### config.mk
export PLATFORM = ihp-sg13g2
export DESIGN_NAME = cpu_core_p
export DESIGN_NICKNAME = d
export VERILOG_FILES = /design/src/rtl/cpu_core_p.sv
export SDC_FILE = /design/constraint.sdc
export NUM_CORES = 2
export LEC_CHECK = 0
export ABC_CLOCK_PERIOD_IN_PS = 5600
export BUFFER_PORTS_ARGS = -buffer_cell sg13g2_buf_2
export CELL_PAD_IN_SITES_DETAIL_PLACEMENT = 1
export CELL_PAD_IN_SITES_GLOBAL_PLACEMENT = 1
export CORE_MARGIN = 24
export CORE_UTILIZATION = 25
export DETAILED_ROUTE_END_ITERATION = 10
export HOLD_SLACK_MARGIN = 0.08
export PLACE_DENSITY_LB_ADDON = 0.1
export SKIP_CTS_REPAIR_TIMING = 1
export SLEW_MARGIN = 20
export SYNTH_ARGS = -nofsm -noshare
export SYNTH_HDL_FRONTEND = slang
export SYNTH_SLANG_ARGS = --single-unit
### constraint.sdc
create_clock -name clk -period 5.6 [get_ports clk]
set_clock_uncertainty 0.2 [all_clocks]
set_input_delay 0.28 -clock clk [delete_from_list [all_inputs] [get_ports clk]]
set_output_delay 0.28 -clock clk [all_outputs]
set_load 0.01 [all_outputs]
### src/rtl/cpu_core_p.sv
// Parametrised teaching CPU: MOV/ACC/JMP/ATC plus CALL/RET on a hardware return stack and HALT.
// One instruction retires per cycle with step_i in RUN. Button events land in the flag register every clock.
module cpu_core_p #(
  parameter  int DATA_W      = 8,
  parameter  int ADDR_W      = 8,
  parameter  int STACK_DEPTH = 4,
  localparam int IW          = 11 + 2*DATA_W + ADDR_W,
  localparam int SPW         = $clog2(STACK_DEPTH+1)
) (
  input  logic              clk,
  input  logic              rst_n,
  input  logic              step_i,
  input  logic [IW-1:0]     instr_i,
  input  logic [3:0]        btn_evt_i,
  input  logic [DATA_W-1:0] din_i,
  output logic [ADDR_W-1:0] ip_o,
  output logic [DATA_W-1:0] dout_o,
  output logic [5:0]        gpo_o,
  output logic              dval_o,
  output logic [7:0]        flags_o,
  output logic [SPW-1:0]    sp_o,
  output logic              halted_o,
  output logic              fault_o
);
  localparam int DW2 = 2*DATA_W;

  typedef enum logic [1:0] {S_RUN, S_HALT, S_FAULT} state_e;

  state_e            state_q, state_d;
  logic [ADDR_W-1:0] ip_q, ip_d;
  logic [SPW-1:0]    sp_q, sp_d;
  logic [ADDR_W-1:0] stack_q [STACK_DEPTH];
  logic [ADDR_W-1:0] stack_d [STACK_DEPTH];
  logic [DATA_W-1:0] regs_q  [32];
  logic [DATA_W-1:0] regs_d  [32];

  logic [3:0]        grp;
  logic [2:0]        cmd;
  logic [1:0]        t1, t2;
  logic [DATA_W-1:0] a1, a2;
  logic [ADDR_W-1:0] addr;
  assign {grp, cmd, t1, a1, t2, a2, addr} = instr_i;

  // Operand decode: type 0 is an immediate whose location is R0.
  logic [4:0]        ind1, ind2, loc1, loc2;
  logic [DATA_W-1:0] num1, num2, acc;
  assign ind1 = regs_q[a1[4:0]][4:0];
  assign ind2 = regs_q[a2[4:0]][4:0];

  always_comb begin
    loc1 = 5'd0;
    loc2 = 5'd0;
    num1 = a1;
    num2 = a2;
    case (t1)
      2'd1:    begin loc1 = a1[4:0]; num1 = regs_q[a1[4:0]]; end
      2'd2:    begin loc1 = ind1;    num1 = regs_q[ind1];    end
      default: ;
    endcase
    case (t2)
      2'd1:    begin loc2 = a2[4:0]; num2 = regs_q[a2[4:0]]; end
      2'd2:    begin loc2 = ind2;    num2 = regs_q[ind2];    end
      default: ;
    endcase
  end

  assign acc = regs_q[loc1];

  // Arithmetic at double width so overflow is read straight off the upper half.
  logic [DW2-1:0] acc_u, src_u, acc_s, src_s, r_uad, r_sad, r_umt, r_smt;
  assign acc_u = {{DATA_W{1'b0}}, acc};
  assign src_u = {{DATA_W{1'b0}}, num2};
  assign acc_s = {{DATA_W{acc[DATA_W-1]}}, acc};
  assign src_s = {{DATA_W{num2[DATA_W-1]}}, num2};
  assign r_uad = acc_u + src_u;
  assign r_sad = acc_s + src_s;
  assign r_umt = acc_u * src_u;
  assign r_smt = $signed(acc_s) * $signed(src_s);

  function automatic logic s_ovf(input logic [DW2-1:0] v);
    return !((&v[DW2-1:DATA_W-1]) || !(|v[DW2-1:DATA_W-1]));
  endfunction

  logic              wr_en, ovf_en, ovf, shf_en, shf, stk_err, jmp_take;
  logic [4:0]        wr_idx;
  logic [DATA_W-1:0] wr_val;

  always_comb begin
    state_d  = state_q;
    ip_d     = ip_q;
    sp_d     = sp_q;
    stack_d  = stack_q;
    regs_d   = regs_q;
    wr_en    = 1'b0;
    wr_idx   = 5'd0;
    wr_val   = '0;
    ovf_en   = 1'b0;
    ovf      = 1'b0;
    shf_en   = 1'b0;
    shf      = 1'b0;
    stk_err  = 1'b0;
    jmp_take = 1'b0;

    if (step_i && state_q == S_RUN) begin
      ip_d = ip_q + 1'b1;
      case (grp)
        4'd0: begin
          wr_idx = loc2;
          case (cmd)
            3'd0: begin wr_en = 1'b1; wr_val = num1; end
            3'd1: begin wr_en = 1'b1; wr_val = {num1[DATA_W-2:0], 1'b0};
                        shf_en = 1'b1; shf = num1[DATA_W-1]; end
            3'd2: begin wr_en = 1'b1; wr_val = {1'b0, num1[DATA_W-1:1]};
                        shf_en = 1'b1; shf = num1[0]; end
            default: ;
          endcase
        end
        4'd1: begin
          wr_idx = loc1;
          wr_en  = 1'b1;
          case (cmd)
            3'd0: begin wr_val = r_uad[DATA_W-1:0]; ovf_en = 1'b1; ovf = |r_uad[DW2-1:DATA_W]; end
            3'd1: begin wr_val = r_sad[DATA_W-1:0]; ovf_en = 1'b1; ovf = s_ovf(r_sad); end
            3'd2: begin wr_val = r_umt[DATA_W-1:0]; ovf_en = 1'b1; ovf = |r_umt[DW2-1:DATA_W]; end
            3'd3: begin wr_val = r_smt[DATA_W-1:0]; ovf_en = 1'b1; ovf = s_ovf(r_smt); end
            3'd4: wr_val = acc & num2;
            3'd5: wr_val = acc | num2;
            3'd6: wr_val = acc ^ num2;
            default: wr_en = 1'b0;
          endcase
        end
        4'd2: begin
          case (cmd)
            3'd0: jmp_take = 1'b1;
            3'd1: jmp_take = (num1 == num2);
            3'd2: jmp_take = (num1 <  num2);
            3'd3: jmp_take = ($signed(num1) <  $signed(num2));
            3'd4: jmp_take = (num1 <= num2);
            3'd5: jmp_take = ($signed(num1) <= $signed(num2));
            default: ;
          endcase
          if (jmp_take) ip_d = addr;
        end
        4'd3: begin
          if (regs_q[31][cmd]) ip_d = addr;
        end
        4'd4: begin
          if (sp_q == SPW'(STACK_DEPTH)) begin
            stk_err = 1'b1;
            ip_d    = ip_q;
            state_d = S_FAULT;
          end else begin
            for (int k = 0; k < STACK_DEPTH; k++)
              if (sp_q == SPW'(k)) stack_d[k] = ip_q + 1'b1;
            sp_d = sp_q + 1'b1;
            ip_d = addr;
          end
        end
        4'd5: begin
          if (sp_q == '0) begin
            stk_err = 1'b1;
            ip_d    = ip_q;
            state_d = S_FAULT;
          end else begin
            for (int k = 0; k < STACK_DEPTH; k++)
              if (sp_q == SPW'(k+1)) ip_d = stack_q[k];
            sp_d = sp_q - 1'b1;
          end
        end
        4'd6: begin
          ip_d    = ip_q;
          state_d = S_HALT;
        end
        default: ;
      endcase

      if (wr_en)   regs_d[wr_idx] = wr_val;
      if (shf_en)  regs_d[31][4] = shf;
      if (ovf_en)  regs_d[31][5] = ovf;
      if (stk_err) regs_d[31][6] = 1'b1;
      if (grp == 4'd3) regs_d[31][cmd] = 1'b0;
    end

    // Events are applied last so they beat any instruction clear/write this cycle.
    for (int j = 0; j < 4; j++)
      if (btn_evt_i[j]) regs_d[31][j] = 1'b1;
    if (btn_evt_i[3]) regs_d[28] = din_i;
  end

  always_ff @(posedge clk or negedge rst_n) begin
    if (!rst_n) begin
      state_q <= S_RUN;
      ip_q    <= '0;
      sp_q    <= '0;
      for (int k = 0; k < STACK_DEPTH; k++) stack_q[k] <= '0;
      for (int r = 0; r < 32; r++)          regs_q[r]  <= '0;
    end else begin
      state_q <= state_d;
      ip_q    <= ip_d;
      sp_q    <= sp_d;
      stack_q <= stack_d;
      regs_q  <= regs_d;
    end
  end

  assign ip_o     = ip_q;
  assign sp_o     = sp_q;
  assign dout_o   = regs_q[30];
  assign gpo_o    = regs_q[29][5:0];
  assign dval_o   = regs_q[29][7];
  assign flags_o  = regs_q[31][7:0];
  assign halted_o = (state_q == S_HALT);
  assign fault_o  = (state_q == S_FAULT);
endmodule

==> run metrics <==
Critical Path Stages=33; Layout area overhead=2.72%; final setup vio count=0; number of global-route vias before repair=around 30000; vias per cell=roughly 7.8; reg2reg start=flags_o[1]; Sequential cell area=14800 µm²; Placed Instance Area=between 50000 and 60000 µm²; Ys Warns=1; post-synth top area share=about a quarter; GRT Overall Usage=under 10%; worst skew pair latency=a little over 300 ps; top cells by area, synth=dfrbpq_1 25%, mux4_1 19%, mux2_1 9.8%; maximum number of pins on one net before global-route repair=9; slowest CP cell=buf_1; Setup TNS Final=0 ps; Hold WC Path Type=reg2reg; Peak Freq=188 MHz; clock root cell=buf_16; Clock transition at path regs=around 30 ps; Switching Fraction=between 20% and 30%; global-route wire length before repair=between 200000 and 300000 µm; Core Area=230000 µm²; Worst Path Arrival=5290 ps; initial antenna violation count=4; Max-Cap Viols=0; Commonest cells post-synth=516 x buf_1, 337 x nand2_1, 313 x mux2_1, 304 x o21ai_1, 301 x dfrbpq_1; sequential power share=about 45%; Seq cells post-synth=between 300 and 400; global route overflow=0; Die X=530 µm; Crit path required time=about 5600 ps; DP HPWL=around 180000 µm; critical path class=in2reg; area leader, netlist=dfrbpq_1; crit end category=flip-flop; most numerous cell in the Yosys netlist=buf_1; RSZ-0062 raised after global routing=no; PD cells=117 nW/µm²; Site Rows=around 130; Final Hold Violating Endpoints=0; fillers=between 15000 and 20000; nets=around 3800; Setup crit start kind=primary input; Die H=~530 µm; CTS buffer count=47; Sw Pwr=~1.9 mW; share of layout cells above drive strength 1=around 8.4%; area of the mapped netlist=just under 60000 µm²; sequential element share of the synthesized area=roughly a quarter; n_taps=0; Comb pwr share=between 20% and 30%; Util after Layout=a little over a quarter; Initial Util=approximately 25%; via count=slightly below 30000; fin. max-slew vios=0; CP max FO=7; R2R setup slack=around 400 ps; number of port buffers=85; io pins=86; H-tree levels=3; DR iter-0 viols=about 1900; Post-Syn Area per Cell=roughly 16 µm²; Synth Flop Type=dfrbpq_1; status=completed; hold wc startpoint=stack_q[0]; Routed Metal3 length=approximately 100000 µm; Syn Inst Count=3706; final worst path period share=95.0%; clock buffer depth=3; Setup crit start=instr_i[18]; reg2reg end=flags_o[5]; Int Power=just over 5 mW; R2R cell count=30; Peak VDD IR=~0.0028 V; Metal4 Wirelength=about 9700 µm; Worst Setup EP=flags_o[5]; max-fanout violation count=0; Final ANT Viol Nets=0; post-synth net total=around 3800; DR DRC count=0; router iterations before antenna repair=5; CTS tree=built; Multi-input gate area=around 36000 µm²; Final min period=roughly 5300 ps; Clk network pwr share=a little under 30%; Routed WL per cell=between 50 and 60 µm; Crit path largest cell delay=~280 ps; CTS sink cnt=301; Worst Tran Pin Value=938 ps; final non-filler cell area=between 50000 and 60000 µm²; drt total wl=around 220000 µm; Diodes inserted=0; GPL Wtd Cong=about 0.52; DIE AREA=between 200000 and 300000 µm²; synth unique cells=41; LEAKAGE=approximately 11000 nW; worst path bufs/invs=11; Slew HR=between 60% and 70%; Metal2 wire length=about 110000 µm; Crit path max-delay family=buffers and inverters
power by group through the flow:
stage | registers, mW | logic (mW) | clock network (mW)
floorplan | 3.10 | 1.29 | 0
global placement | 3.13 | 1.80 | 0
detailed placement | 3.13 | 1.81 | 0
CTS | 3.10 | 1.82 | 2.04
global route | 3.12 | 2.01 | 2.12
finish | 3.10 | 1.83 | 2.03
stage by stage:
| step | cells | hold slack (ps) | setup WS, ps | power [mW] |
|---|---|---|---|---|
| global route | 3762 | 98.8 | 1.23 | 7.24 |
| CTS | 3726 | -157 | -30.9 | 6.96 |
| floorplan | 3706 | 62.3 | 1080 | 4.39 |
| finish | 3762 | 82.8 | 280 | 6.97 |
| global placement | 3675 | 73.9 | -459 | 4.93 |
| detailed placement | 3675 | 79.9 | -433 | 4.94 |
sequential cells by signal, summed over array words and instances, names as in the netlist:
| name | count |
|---|---|
| stack_q | 32 |
| dval_o | 1 |
| flags_o | 8 |
| state_q | 2 |
| gpo_o | 6 |
| sp_o | 3 |
| ip_o | 8 |
| dout_o | 8 |
| regs_q | 233 |
routing by layer:
metal / global-route usage, % / up-vias / part of all wire (%)
Metal2: 22.5 / 14757 / 49
Metal4: 0.529 / 27 / 4.5
Metal3: 16.3 / 935 / 47
Metal1: - / 13660 / -
Metal5: 0.0156 / - / 0.20
cells in the final DEF (no fill, tap or decap), types with 5 or more instances in the layout:
cell,n
nand2_2,8
inv_1,84
dlygate4sd3_1,25
nand2b_1,47
nand3_1,76
xor2_1,34
and2_1,67
a21oi_1,231
a21o_1,52
o21ai_1,304
xnor2_1,110
dfrbpq_2,5
mux4_1,287
nor2_2,5
and3_1,13
a221oi_1,76
nor2_1,269
mux2_1,313
nor3_1,57
buf_16,50
or3_1,9
nand2_1,334
nand3b_1,7
or2_1,28
nor2b_1,46
nor4_2,12
dfrbpq_1,296
buf_4,23
nor4_1,20
a22oi_1,86
buf_8,32
and4_1,16
buf_1,502
buf_2,164
nand4_1,53
logic make-up after synthesis:
group | share of synthesized area [%]
mux | 28.6
simple gates | 15.8
compound gates | 13.1
buf+inv | 13.5
flops | 25.4
xor+xnor | 3.59
how the worst min path moves through the flow:
stage                       end  slack (ps)  cells past startpoint
floorplan           stack_q[16]          60                      2
global placement    stack_q[22]          70                      2
detailed placement   stack_q[5]          80                      2
CTS                  regs_q[29]        -160                      3
global route            ip_o[6]         100                      4
finish               stack_q[0]          80                      2
worst reg2reg max path, delay by kind of cell, from the launching register on:
kind | cells | stage delay, ps
DFF | 1 | 330
xor gates and xnor gates | 3 | 390
buffers and inverters | 8 | 1300
and+or+nand+nor | 11 | 1450
AOI/OAI and AO/OA | 4 | 530
muxes | 4 | 870
area by class of cell:
cell class	instances	share of cell area [%]
timing repair buffer	747	11.2
clock inverter	2	0.0213
multi-input combinational	2576	59.6
clock buffer	49	3.72
sequential	301	24.7
inverter	87	0.829
Note: power is estimated with default switching activity, not from simulation.
